<file path="config.mk">
export PLATFORM = asap7
export DESIGN_NAME = disp_scan_ctrl
export DESIGN_NICKNAME = d
export VERILOG_FILES = /design/src/rtl/disp_scan_ctrl.sv
export SDC_FILE = /design/constraint.sdc
export NUM_CORES = 1
export LEC_CHECK = 0
export ABC_AREA = 1
export ABC_CLOCK_PERIOD_IN_PS = 240
export BUFFER_PORTS_ARGS = -buffer_cell BUFx2_ASAP7_75t_R
export CORE_MARGIN = 2.5
export CORE_UTILIZATION = 50
export CORNER = BC
export DETAILED_ROUTE_END_ITERATION = 6
export PLACE_DENSITY = 0.73
export SYNTH_ARGS = -nofsm -noshare
export SYNTH_HDL_FRONTEND = slang
export SYNTH_SLANG_ARGS = --single-unit
</file>
<file path="constraint.sdc">
# times in ps, capacitances in fF
create_clock -name clk -period 240 [get_ports clk]
set_input_delay 24 -clock clk [delete_from_list [all_inputs] [get_ports clk]]
set_output_delay 24 -clock clk [all_outputs]
set_load 0.5 [all_outputs]
</file>
<file path="src/rtl/disp_scan_ctrl.sv">
// Eight-digit seven-segment scan controller: sweeps the digit code 0..7 with an
// anti-ghosting blank gap and double-buffered frame data.
//
// state | meaning
// IDLE  | scan stopped, code parked at 0, outputs blanked
// SHOW  | current digit driven for CLK_DIV cycles
// BLANK | gap of BLANK_CYCLES cycles, code already on the next digit
module disp_scan_ctrl #(
  parameter int CLK_DIV      = 100000,
  parameter int BLANK_CYCLES = 4,
  parameter int CNT_W        = 17
) (
  input  logic        clk,
  input  logic        rst,
  input  logic        en,
  input  logic        load,
  input  logic [31:0] data_in,
  input  logic [7:0]  dp_in,
  input  logic [7:0]  mask_in,
  output logic [2:0]  code,
  output logic        digit_valid,
  output logic [3:0]  nibble,
  output logic        dp,
  output logic        frame_done,
  output logic        pending
);

  typedef enum logic [1:0] {
    IDLE  = 2'd0,
    SHOW  = 2'd1,
    BLANK = 2'd2
  } state_t;

  localparam logic [CNT_W-1:0] SHOW_LAST  = CNT_W'(CLK_DIV - 1);
  localparam logic [CNT_W-1:0] BLANK_LAST = CNT_W'(BLANK_CYCLES - 1);

  state_t           state_q, state_d;
  logic [CNT_W-1:0] presc_q, presc_d;
  logic [2:0]       code_q, code_d;
  logic             valid_q, valid_d;
  logic [3:0]       nib_q, nib_d;
  logic             dp_q, dp_d;
  logic             fd_q, fd_d;
  logic             pend_q, pend_d;
  logic [31:0]      act_data_q, act_data_d, pnd_data_q, pnd_data_d;
  logic [7:0]       act_dp_q, act_dp_d, pnd_dp_q, pnd_dp_d;
  logic [7:0]       act_mask_q, act_mask_d, pnd_mask_q, pnd_mask_d;
  logic             wrap;
  logic             direct_load;

  always_comb begin
    state_d     = state_q;
    presc_d     = presc_q;
    code_d      = code_q;
    wrap        = 1'b0;
    pend_d      = pend_q;
    act_data_d  = act_data_q;
    act_dp_d    = act_dp_q;
    act_mask_d  = act_mask_q;
    pnd_data_d  = pnd_data_q;
    pnd_dp_d    = pnd_dp_q;
    pnd_mask_d  = pnd_mask_q;
    direct_load = load && ((state_q == IDLE) || !en);

    case (state_q)
      IDLE: begin
        presc_d = '0;
        code_d  = '0;
        if (en) state_d = SHOW;
      end
      SHOW: begin
        if (!en) begin
          state_d = IDLE;
          presc_d = '0;
          code_d  = '0;
        end else if (presc_q == SHOW_LAST) begin
          presc_d = '0;
          code_d  = code_q + 3'd1;
          wrap    = (code_q == 3'd7);
          if (BLANK_CYCLES > 0) state_d = BLANK;
        end else begin
          presc_d = presc_q + CNT_W'(1);
        end
      end
      BLANK: begin
        if (!en) begin
          state_d = IDLE;
          presc_d = '0;
          code_d  = '0;
        end else if (presc_q == BLANK_LAST) begin
          presc_d = '0;
          state_d = SHOW;
        end else begin
          presc_d = presc_q + CNT_W'(1);
        end
      end
      default: begin
        state_d = IDLE;
        presc_d = '0;
        code_d  = '0;
      end
    endcase

    // Frame data only changes at a frame boundary while scanning; a stopped
    // scan takes loads straight into the active buffer.
    if (direct_load) begin
      act_data_d = data_in;
      act_dp_d   = dp_in;
      act_mask_d = mask_in;
      pend_d     = 1'b0;
    end else begin
      if ((wrap || ((state_q == IDLE) && en)) && pend_q) begin
        act_data_d = pnd_data_q;
        act_dp_d   = pnd_dp_q;
        act_mask_d = pnd_mask_q;
        pend_d     = 1'b0;
      end
      if (load) begin
        pnd_data_d = data_in;
        pnd_dp_d   = dp_in;
        pnd_mask_d = mask_in;
        pend_d     = 1'b1;
      end
    end

    fd_d    = wrap;
    valid_d = (state_d == SHOW) && act_mask_d[code_d];
    nib_d   = act_data_d[{code_d, 2'b00} +: 4];
    dp_d    = act_dp_d[code_d];
  end

  always_ff @(posedge clk) begin
    if (rst) begin
      state_q    <= IDLE;
      presc_q    <= '0;
      code_q     <= '0;
      valid_q    <= 1'b0;
      nib_q      <= '0;
      dp_q       <= 1'b0;
      fd_q       <= 1'b0;
      pend_q     <= 1'b0;
      act_data_q <= '0;
      act_dp_q   <= '0;
      act_mask_q <= '0;
      pnd_data_q <= '0;
      pnd_dp_q   <= '0;
      pnd_mask_q <= '0;
    end else begin
      state_q    <= state_d;
      presc_q    <= presc_d;
      code_q     <= code_d;
      valid_q    <= valid_d;
      nib_q      <= nib_d;
      dp_q       <= dp_d;
      fd_q       <= fd_d;
      pend_q     <= pend_d;
      act_data_q <= act_data_d;
      act_dp_q   <= act_dp_d;
      act_mask_q <= act_mask_d;
      pnd_data_q <= pnd_data_d;
      pnd_dp_q   <= pnd_dp_d;
      pnd_mask_q <= pnd_mask_d;
    end
  end

  assign code        = code_q;
  assign digit_valid = valid_q;
  assign nibble      = nib_q;
  assign dp          = dp_q;
  assign frame_done  = fd_q;
  assign pending     = pend_q;

endmodule

</file>
==> summary.txt, run 1 <==
Synth
  • Syn_area_per_cell: 0.123 um2
  • Post-Syn Area: 107 um2
  • Post-synth cell types: 35
  • Async set or reset register ratio after synthesis: 0%
  • Sequential area share after synthesis: 34.3%
  • Top cell type's share of synthesized area: 34.3%
  • Most used DFF post-synth: DFFHQNx1
  • Yosys warning total: 1
  • Mapped Cells: 872
  • Mapped Nets: 924
  • Synth area leader: DFFHQNx1
  • Post-synthesis register bit count: 126
  • Ranking of synthesized cells by area: DFFHQNx1, AOI21x1, OAI21x1

Power
  • Pwr Total: 2.01 mW
  • P_sw: 0.489 mW
  • P_int: 1.52 mW
  • Leakage: 84.0 nW
  • Maximum VDD drop: 0.00664 V
  • Fraction of power consumed by sequential logic: 42.1%
  • Sw Share: 24.3%
  • Power share of the clock group: 43.3%
  • Comb pwr share: 14.6%
  • PwrDens: 16000 mW/mm2

Placed design
  • Cell Area, Placed: 115 um2
  • Buffers on Ports: 62
  • Inst Count DP: 1042
  • GP Congestion: 0.536
  • Hpwl dp: 1460 um

Critical path
  • Crit Path Class: reg -> reg
  • CP startpoint kind: flop
  • Worst reg-to-reg path cell count: 13
  • CP Capture Type: flop
  • RR Startpoint: presc_q[9]$_SDFF_PP0_
  • Crit path DAT: 292 ps
  • Worst Setup SP: presc_q[9]$_SDFF_PP0_
  • CP Max Fanout: 10
  • Req. time, crit path: 291 ps

Floorplanning
  • IO Pins: 63
  • Die Y-Extent: 19.6 um
  • Die Footprint: 386 um2
  • Die Wd: 19.6 um
  • Core ar.: 209 um2
  • Initial Utilization: 51.3%
  • Site Rows: 53

Routing
  • First-pass DRT Iterations: 4
  • Iteration-0 DRC count of the detailed router: 142
  • Detailed Route WL: 2050 um
  • Antenna Nets Post-Route: 0
  • Vias/cell: 6.59
  • M2 wire length: 856 um
  • Drt drc: 0
  • DR top layer: M5
  • WL M4: 170 um
  • WL per Instance: 1.81 um
  • M3 wire len: 961 um
  • Routed via count: 7465

Layout
  • Finished Core Util: 60.2%
  • Commonest cells after routing, fill and taps aside: INVx1, DFFHQNx1, BUFx2
  • Area growth, synth to finish: 17.3%
  • Final instance area: 126 um2
  • # diodes: 0
  • # nets final: 1065
  • Most common cell after layout, fill and taps aside: INVx1
  • Non-filler cells, final: 1132
  • Share of post-route cells with drive strength above 1: 40.0%

Global routing
  • First-pass GRT wire length: 3370 um
  • Total Routing Usage GR: 6.56%
  • Largest net degree at the start of global routing: 51
  • GRT overflow: 0
  • Number of global-route vias before repair: 6977

Status
  • Status: finished, violations left
  • Violated checks: negative setup slack

Clock network
  • Root Buffer Master: BUFx4
  • CTS H-Tree Depth: 4
  • TritonCTS Buffers: 17
  • Latest clock arrival within the worst-skew pair: 62 ps
  • CTS Sinks: 126
  • CTS Buffer Depth: 2
  • CTS tree: built
  • CTS clock-pin slew for the worst setup and hold paths: 11 ps

STA
  • Endpoints failing setup: 1
  • Worst Clk Skew: 3.83 ps
  • Max Slew Vio Count: 0
  • Final Critical Period: 240 ps
  • RSZ-0062 raised after global routing: true
  • Relative slew slack: 70.0%
  • Fmax: 4160 MHz
  • Post-route setup slack: -0.494 ps
  • Tcrit/Tclk final: 100%
  • Worst-margin pin slew: 95.9 ps
  • Final Hold Fails: 0
  • Sum of negative setup slack: -0.494 ps

Flow run
  • Max_cap viols: 0

Min path
  • Hold Path Origin: rst
  • Hold Crit Class: in -> reg
  • Worst hold path depth: 4
-- cell families after synthesis --
family / Yosys count / synth area share, %
buf+inv: 212 / 11.8
flops: 126 / 34.3
xor+xnor: 4 / 0.599
simple gates: 236 / 23.3
compound gates: 294 / 30.0
-- power groups by stage --
stage / combinational (mW) / sequential, mW / clock [mW]
floorplan: 0.223 / 0.869 / 0
global placement: 0.265 / 0.870 / 0
detailed placement: 0.266 / 0.870 / 0
CTS: 0.293 / 0.848 / 0.878
global route: 0.308 / 0.848 / 0.908
finish: 0.295 / 0.847 / 0.871
-- metal layers --
metal,vias to the layer above,global-route usage [%]
M5,0,1.55
M4,41,2.44
M3,295,12.5
M7,-,0
M2,4017,15.5
M1,3112,-
M6,0,0
-- worst paths after layout --
check	endpoint	slack, ps
worst max register to register	nibble[2]$_SDFF_PP0_	-0.5
worst max-delay path	nibble[2]$_SDFF_PP0_	-0.5
worst min-delay path	state_q[1]$_SDFF_PP0_	3
worst min register to register	act_mask_q[7]$_SDFF_PP0_	49
-- repair_timing --
action,4_1_cts,5_1_grt
pin swaps,1,10
setup buffers,2,3
hold endpoints to repair,99,0
cloned,2,0
hold buffers,51,0
resized for setup,14,12
setup endpoints to repair,5,7
-- registers in the layout, summed over array words and instances (netlist names) --
register     cells
act_data_q      32
act_dp_q         8
state_q          2
presc_q         17
nibble           4
pnd_mask_q       8
pnd_data_q      32
frame_done       1
code             3
digit_valid      1
pending          1
dp               1
act_mask_q       8
pnd_dp_q         8
-- synth_stat cells, types with 2 or more instances --
library cell / number
AO21x1: 52
BUFx2: 42
INVx1: 144
INVx2: 2
XOR2x2: 4
OR4x1: 2
INVx3: 2
OA21x2: 47
AND2x2: 59
OR5x1: 2
NOR2x2: 4
AO21x2: 2
BUFx5: 2
NAND2x1: 72
NAND3x1: 40
BUFx6f: 7
NAND2x2: 11
AOI21x1: 80
BUFx12f: 3
BUFx3: 5
OAI21x1: 64
NOR2x1: 23
AND3x1: 16
BUFx4f: 3
AND3x2: 2
OA211x2: 48
DFFHQNx1: 126
-- worst max-delay path, cell delays in order, from the launching register on --
cell	delay, ps
DFFHQNx1	44
NOR2x2	15
AND2x4	18
NAND2x2	10
NOR3x2	15
NAND2x2	12
NAND2x1	7
INVx1	6
AO21x2	22
BUFx6f	24
OAI21x1	12
AOI21x1	11
OAI21x1	12
NAND2x2	11
-- area by class of cell --
cell class / count / area, um2
clock buffers: 29 / 4.90
clock inverters: 3 / 0.219
fillers: 1140 / 83.0
multi-input cells: 534 / 58.0
repair buffers: 184 / 15.9
well taps: 106 / 3.09
inverters: 150 / 6.84
flip-flops and latches: 126 / 36.8
-- through the flow --
stage                     hold slack, ps  setup slack (ps)
final                               2.79            -0.494
after global routing                1.41             -9.47
after CTS                           1.53             -1.60
after detailed placement            41.0             -8.84
after global placement              41.1             -6.86
after floorplan                     36.4            -0.844
(Power assumes the default switching activity.)
==> inputs of run 2 (changes only) <==
Settings changed: PLACE_DENSITY 0.73 to 0.75.
==> run 2 against run 1 <==
Effect of this change: the flow still finishes with violations (negative setup slack); register-to-register slack worse by 7 ps; clock skew is 0.58 ps lower; sequential power hardly changed; utilization is 0.52 points higher; largest power group unchanged; non-clock buffer count is 6 lower; critical path depth is 8 lower; combinational power hardly changed; critical path type unchanged.
==> summary.txt, run 2 (synthesis results as in run 1) <==
Clock network
  • CTS tree: built (unchanged)
  • CTS H-Tree Depth: 4 (unchanged)
  • Latest clock arrival within the worst-skew pair: 62 ps (about the same)
  • CTS Sinks: 126 (unchanged)
  • TritonCTS Buffers: 17 (unchanged)
  • Root Buffer Master: BUFx4 (unchanged)
  • CTS Buffer Depth: 2 (unchanged)
  • CTS clock-pin slew for the worst setup and hold paths: 12 ps (was 11 ps)

STA
  • Worst Clk Skew: 3.25 ps (was 3.83 ps)
  • Endpoints failing setup: 10 (was 1)
  • Max Slew Vio Count: 0 (unchanged)
  • RSZ-0062 raised after global routing: true (unchanged)
  • Sum of negative setup slack: -50.6 ps (was -0.494 ps)
  • Tcrit/Tclk final: 103% (was 100%)
  • Relative slew slack: 31.6% (was 70.0%)
  • Post-route setup slack: -7.50 ps (was -0.494 ps)
  • Worst-margin pin slew: 219 ps (was 95.9 ps)
  • Fmax: 4040 MHz (was 4160 MHz)
  • Final Critical Period: 247 ps (was 240 ps)
  • Final Hold Fails: 0 (unchanged)

Global routing
  • First-pass GRT wire length: 3340 um (was 3370 um)
  • Number of global-route vias before repair: 7010 (was 6977)
  • GRT overflow: 0 (unchanged)
  • Largest net degree at the start of global routing: 98 (was 51)
  • Total Routing Usage GR: 6.49% (was 6.56%)

Critical path
  • Crit path DAT: 299 ps (was 292 ps)
  • CP startpoint kind: flop (unchanged)
  • Crit path largest cell delay: 45 ps (was 44 ps)
  • Crit Path Class: reg -> reg (unchanged)
  • Critical-path cell list: NAND2x1, BUFx3, AND3x2, BUFx24, OA211x2 (was NOR2x2, AND2x4, NAND2x2, NOR3x2, NAND2x2, NAND2x1, INVx1, AO21x2, BUFx6f, OAI21x1, AOI21x1, OAI21x1, NAND2x2)
  • CP Max Fanout: 97 (was 10)
  • Slowest stage cell, crit path: DFFHQNx1 (unchanged)
  • CP Capture Type: flop (unchanged)
  • Req. time, crit path: 291 ps (about the same)

Placed design
  • GP Congestion: 0.526 (was 0.536)
  • Hpwl dp: 1440 um (was 1460 um)
  • Inst Count DP: 1035 (was 1042)
  • Place WS: -4.43 ps (was -8.84 ps)
  • Buffers on Ports: 62 (unchanged)

Layout
  • # diodes: 0 (unchanged)
  • # nets final: 1059 (was 1065)
  • Regs by FF count: act_data_q (32), pnd_data_q (32), presc_q (17) (unchanged)
  • Share of post-route cells with drive strength above 1: 39.5% (was 40.0%)
  • Filler cell count: 1083 (was 1140)
  • Most common cell after layout, fill and taps aside: INVx1 (unchanged)
  • Area growth, synth to finish: 18.4% (was 17.3%)
  • Non-filler cells, final: 1126 (was 1132)
  • Commonest cells after routing, fill and taps aside: INVx1, DFFHQNx1, BUFx2 (unchanged)

Routing
  • DR top layer: M5 (unchanged)
  • First-pass DRT Iterations: 4 (unchanged)
  • M3 wire len: 981 um (was 961 um)
  • Routed via count: 7505 (was 7465)
  • Iteration-0 DRC count of the detailed router: 137 (was 142)
  • Detailed Route WL: 2040 um (was 2050 um)
  • Vias/cell: 6.67 (was 6.59)
  • WL per Instance: 1.81 um (about the same)
  • Drt drc: 0 (unchanged)
  • WL M4: 188 um (was 170 um)
  • M2 wire length: 815 um (was 856 um)
  • Antenna Nets Post-Route: 0 (unchanged)

Status
  • Status: finished, violations left (unchanged)
  • Violated checks: negative setup slack (unchanged)

Floorplanning
  • Site Rows: 53 (unchanged)
  • Core ar.: 209 um2 (unchanged)
  • IO Pins: 63 (unchanged)
  • Die Wd: 19.6 um (unchanged)
  • Die Footprint: 386 um2 (unchanged)
  • Die Y-Extent: 19.6 um (unchanged)
  • Initial Utilization: 51.3% (unchanged)

Power
  • Leakage: 85.2 nW (was 84.0 nW)
  • PwrDens: 17400 mW/mm2 (was 16000 mW/mm2)
  • Maximum VDD drop: 0.00794 V (was 0.00664 V)

Min path
  • Hold Crit Class: in -> reg (unchanged)

Flow run
  • Max_cap viols: 0 (unchanged)
==> run 2: cell types whose count changed in the layout (fill, tap and decap cells not counted) <==
| cell | before | now |
|---|---|---|
| BUFx10 | 19 | 16 |
| INVx3 | 5 | 4 |
| AND2x4 | 3 | 2 |
| BUFx12 | 3 | 6 |
| BUFx2 | 118 | 114 |
| INVx5 | 0 | 1 |
| BUFx3 | 50 | 42 |
| INVx2 | 5 | 4 |
| INVx1 | 141 | 142 |
| BUFx6f | 14 | 16 |
| BUFx24 | 0 | 4 |
| AND2x2 | 57 | 58 |
==> run 2: report_power, final <==
group / switching [mW] / internal (mW) / total (mW)
logic: 0.156 / 0.141 / 0.297
clock network: 0.342 / 0.717 / 1.06
registers: 0.0100 / 0.837 / 0.847
total: 0.508 / 1.69 / 2.20
==> run 2: path summary, 6_finish.rpt <==
| path | startpoint | to | slack [ps] | depth (start not counted) |
|---|---|---|---|---|
| worst max-delay path | state_q[1]$_SDFF_PP0_ | pnd_data_q[16]$_SDFFE_PP0P_ | -7 | 5 |
| worst min-delay path | data_in[2] | act_data_q[2]$_SDFF_PP0_ | 4 | 4 |
| worst max register to register | state_q[1]$_SDFF_PP0_ | pnd_data_q[16]$_SDFFE_PP0P_ | -7 | 5 |
| worst min register to register | pnd_mask_q[7]$_SDFFE_PP0P_ | act_mask_q[7]$_SDFF_PP0_ | 48 | 2 |
==> run 2: per-layer routing <==
| metal | vias to the layer above | track usage [%] |
|---|---|---|
| M4 | 45 | 2.45 |
| M1 | 3100 | - |
| M2 | 4054 | 14.9 |
| M5 | 0 | 1.70 |
| M6 | 0 | 0 |
| M3 | 306 | 12.5 |
| M7 | - | 0 |
==> run 2: worst max-delay path: cells and delay by family (launching register included) <==
kind / cells / cell delay, ps
buffers and inverters: 2 / 41
AND/OR/NAND/NOR: 2 / 41
flip-flops: 1 / 45
AO/OA/AOI/OAI: 1 / 40
==> run 2: area by class of cell <==
type | instances | area (um2) | area share, %
multi-input cells | 534 | 57.9 | 45.7
flip-flops and latches | 126 | 36.8 | 29.0
repair buffers | 178 | 15.8 | 12.5
inverters | 150 | 6.82 | 5.38
clock buffers | 29 | 6.11 | 4.82
well taps | 106 | 3.09 | 2.44
clock inverters | 3 | 0.248 | 0.196
==> run 2: timing repair <==
item,CTS,global route
setup endpoints to repair,5,7
hold buffers,52,0
endpoints found under the hold margin,104,0
pin swaps,0,7
setup buffers,0,7
resized for setup,2,6
==> run 2: stage by stage <==
step,area (um2),util (%),hold slack [ps],power (mW)
3_3_place_gp,116,55.4,39.4,1.14
6_report,127,60.8,4.12,2.20
2_1_floorplan,107,-,36.4,1.09
5_1_grt,127,60.8,0.486,2.25
3_5_place_dp,116,55.4,39.2,1.14
4_1_cts,126,60.3,1.35,2.21
==> inputs of run 3 (changes only) <==
Settings changed: ABC_CLOCK_PERIOD_IN_PS 240 to 200, HOLD_SLACK_MARGIN set to 15.0, PLACE_DENSITY 0.75 to 0.76.
Clock period 240 ps to 200 ps, I/O delays scaled along.
==> run 3 against run 2 <==
Effect of this change: hold slack gained 12 ps; sequential cell count did not move; via count grew 12%; the run still ends with negative setup slack unresolved; first-iteration DRC count increased by 37%; routed wire length grew 14%; highest routed layer unchanged; fmax grew 1.4%; critical path type unchanged; sequential power grew 20%.
==> summary.txt, run 3 (synthesis results as in run 1) <==
STA
  • Worst Clk Skew: 4.01 ps (was 3.25 ps)
  • RSZ-0062 raised after global routing: true (unchanged)
  • Max Slew Vio Count: 0 (unchanged)
  • Final Hold Fails: 0 (unchanged)
  • Relative slew slack: 81.2% (was 31.6%)
  • Worst-margin pin slew: 60.1 ps (was 219 ps)
  • Post-route setup slack: -44.1 ps (was -7.50 ps)
  • Final Critical Period: 244 ps (was 247 ps)
  • Tcrit/Tclk final: 122% (was 103%)
  • Endpoints failing setup: 74 (was 10)
  • Fmax: 4100 MHz (was 4040 MHz)

Global routing
  • First-pass GRT wire length: 3700 um (was 3340 um)
  • GRT overflow: 0 (unchanged)
  • Number of global-route vias before repair: 7833 (was 7010)
  • Largest net degree at the start of global routing: 48 (was 98)
  • Total Routing Usage GR: 7.14% (was 6.49%)

Routing
  • Drt drc: 0 (unchanged)
  • Detailed Route WL: 2330 um (was 2040 um)
  • Iteration-0 DRC count of the detailed router: 188 (was 137)
  • WL per Instance: 1.82 um (was 1.81 um)
  • Routed via count: 8369 (was 7505)
  • Antenna Nets Post-Route: 0 (unchanged)
  • First-pass DRT Iterations: 4 (unchanged)
  • Vias/cell: 6.51 (was 6.67)

Floorplanning
  • Die Wd: 19.6 um (unchanged)
  • Initial Utilization: 51.3% (unchanged)
  • Site Rows: 53 (unchanged)
  • IO Pins: 63 (unchanged)
  • Die Footprint: 386 um2 (unchanged)
  • Die Y-Extent: 19.6 um (unchanged)
  • Core ar.: 209 um2 (unchanged)

Clock network
  • Root Buffer Master: BUFx4 (unchanged)
  • CTS clock-pin slew for the worst setup and hold paths: 11 ps (was 12 ps)
  • CTS Buffer Depth: 2 (unchanged)
  • CTS tree: built (unchanged)
  • CTS Sinks: 126 (unchanged)
  • CTS H-Tree Depth: 4 (unchanged)
  • TritonCTS Buffers: 17 (unchanged)
  • Latest clock arrival within the worst-skew pair: 62 ps (about the same)

Min path
  • Hold Path Origin: data_in[14] (was data_in[2])
  • Hold Crit Class: in -> reg (unchanged)
  • Worst hold endpoint: pnd_data_q[14]$_SDFFE_PP0P_ (was act_data_q[2]$_SDFF_PP0_)
  • Worst hold path depth: 6 (was 4)

Critical path
  • CP Max Fanout: 10 (was 97)
  • R2R Setup Slk: -44 ps (was -7 ps)
  • Crit Path Class: reg -> reg (unchanged)
  • RR Startpoint: presc_q[4]$_SDFF_PP0_ (was state_q[1]$_SDFF_PP0_)
  • CP Capture Type: flop (unchanged)
  • Crit path DAT: 295 ps (was 299 ps)
  • CP startpoint kind: flop (unchanged)
  • Worst reg-to-reg path cell count: 13 (was 5)
  • Reg-to-Reg End: nibble[0]$_SDFF_PP0_ (was pnd_data_q[16]$_SDFFE_PP0P_)
  • Req. time, crit path: 251 ps (was 291 ps)

Layout
  • Non-filler cells, final: 1285 (was 1126)
  • Regs by FF count: act_data_q (32), pnd_data_q (32), presc_q (17) (unchanged)
  • Finished Core Util: 67.5% (was 60.8%)
  • Share of post-route cells with drive strength above 1: 48.9% (was 39.5%)
  • # diodes: 0 (unchanged)
  • Reg area: 36.8 um2 (unchanged)
  • Commonest cells after routing, fill and taps aside: BUFx2, INVx1, DFFHQNx1 (was INVx1, DFFHQNx1, BUFx2)
  • Most common cell after layout, fill and taps aside: BUFx2 (was INVx1)
  • Area of the multi-input gates: 59.0 um2 (was 57.9 um2)
  • Filler cell count: 981 (was 1083)
  • # nets final: 1218 (was 1059)
  • Area growth, synth to finish: 31.5% (was 18.4%)
  • Final instance area: 141 um2 (was 127 um2)

Power
  • Pwr Total: 2.49 mW (was 2.20 mW)
  • PwrDens: 17700 mW/mm2 (was 17400 mW/mm2)
  • Maximum VDD drop: 0.00879 V (was 0.00794 V)
  • Leakage: 98.2 nW (was 85.2 nW)

Placed design
  • Inst Count DP: 1067 (was 1035)
  • Cell Area, Placed: 119 um2 (was 116 um2)
  • Hpwl dp: 1510 um (was 1440 um)
  • Buffers on Ports: 62 (unchanged)
  • GP Congestion: 0.538 (was 0.526)
  • Place WS: -49.5 ps (was -4.43 ps)

Status
  • Status: finished, violations left (unchanged)
  • Violated checks: negative setup slack (unchanged)

Flow run
  • Max_cap viols: 0 (unchanged)
## run 3: cell count changes in the layout (fill, tap and decap cells not counted), sizes merged
cell | before | now
OA21 | 47 | 49
CKINVDC | 0 | 1
INV | 153 | 154
BUF | 207 | 362
## run 3: report_power, final
group	total, mW	internal [mW]	switching [mW]
clock network	1.04	0.642	0.395
logic	0.438	0.226	0.212
registers	1.02	1.00	0.0120
## run 3: critical path: stages, from the launching register on
cell and delay (ps):
DFFHQNx1 46, NOR2x1 14, NAND2x1 13, NOR2x1 11
NAND3x1 17, OAI21x1 12, BUFx6f 20, BUFx6f 20
AO21x1 19, AOI21x1 12, OAI21x1 10, AOI21x1 11
OAI21x1 13, NAND2x2 8
## run 3: worst max path at each step
stage / end / cells after the start / slack [ps] / startpoint
after global placement: nibble[1]$_SDFF_PP0_ / 12 / -49 / presc_q[16]$_SDFF_PP0_
final: nibble[0]$_SDFF_PP0_ / 13 / -44 / presc_q[4]$_SDFF_PP0_
after detailed placement: nibble[0]$_SDFF_PP0_ / 12 / -49 / presc_q[16]$_SDFF_PP0_
after floorplan: nibble[0]$_SDFF_PP0_ / 12 / -41 / presc_q[8]$_SDFF_PP0_
after global routing: nibble[0]$_SDFF_PP0_ / 13 / -50 / presc_q[12]$_SDFF_PP0_
after CTS: nibble[0]$_SDFF_PP0_ / 13 / -38 / presc_q[13]$_SDFF_PP0_
## run 3: area by class of cell
class | instances | share of cell area [%]
Clock buffer | 29 | 3.43
Clock inverter | 3 | 0.155
Inverter | 150 | 4.89
Multi-Input combinational cell | 536 | 41.9
Sequential cell | 126 | 26.1
Tap cell | 106 | 2.19
Timing Repair Buffer | 333 | 21.0
Timing Repair inverter | 2 | 0.311
## run 3: layer usage
metal,GRT usage (%),wire [um],up-vias
M6,0,0,0
M1,-,-,3421
M3,14.6,1200,396
M2,16.3,902,4506
M5,1.68,48,0
M7,0,0,-
M4,1.84,184,46
## run 3: per-stage QoR
step | setup TNS, ps | hold WS [ps]
floorplan | -653 | 32.4
global placement | -1539 | 35.2
detailed placement | -1605 | 35.3
CTS | -824 | 15.0
global route | -1574 | 15.0
finish | -1216 | 15.7
## run 3: repair_timing
action,CTS,global route
hold buffers,152,6
pin swaps,41,33
endpoints found under the setup margin,76,78
endpoints found under the hold margin,108,6
setup buffers,15,7
gates cloned,5,5
gates resized for setup,34,25
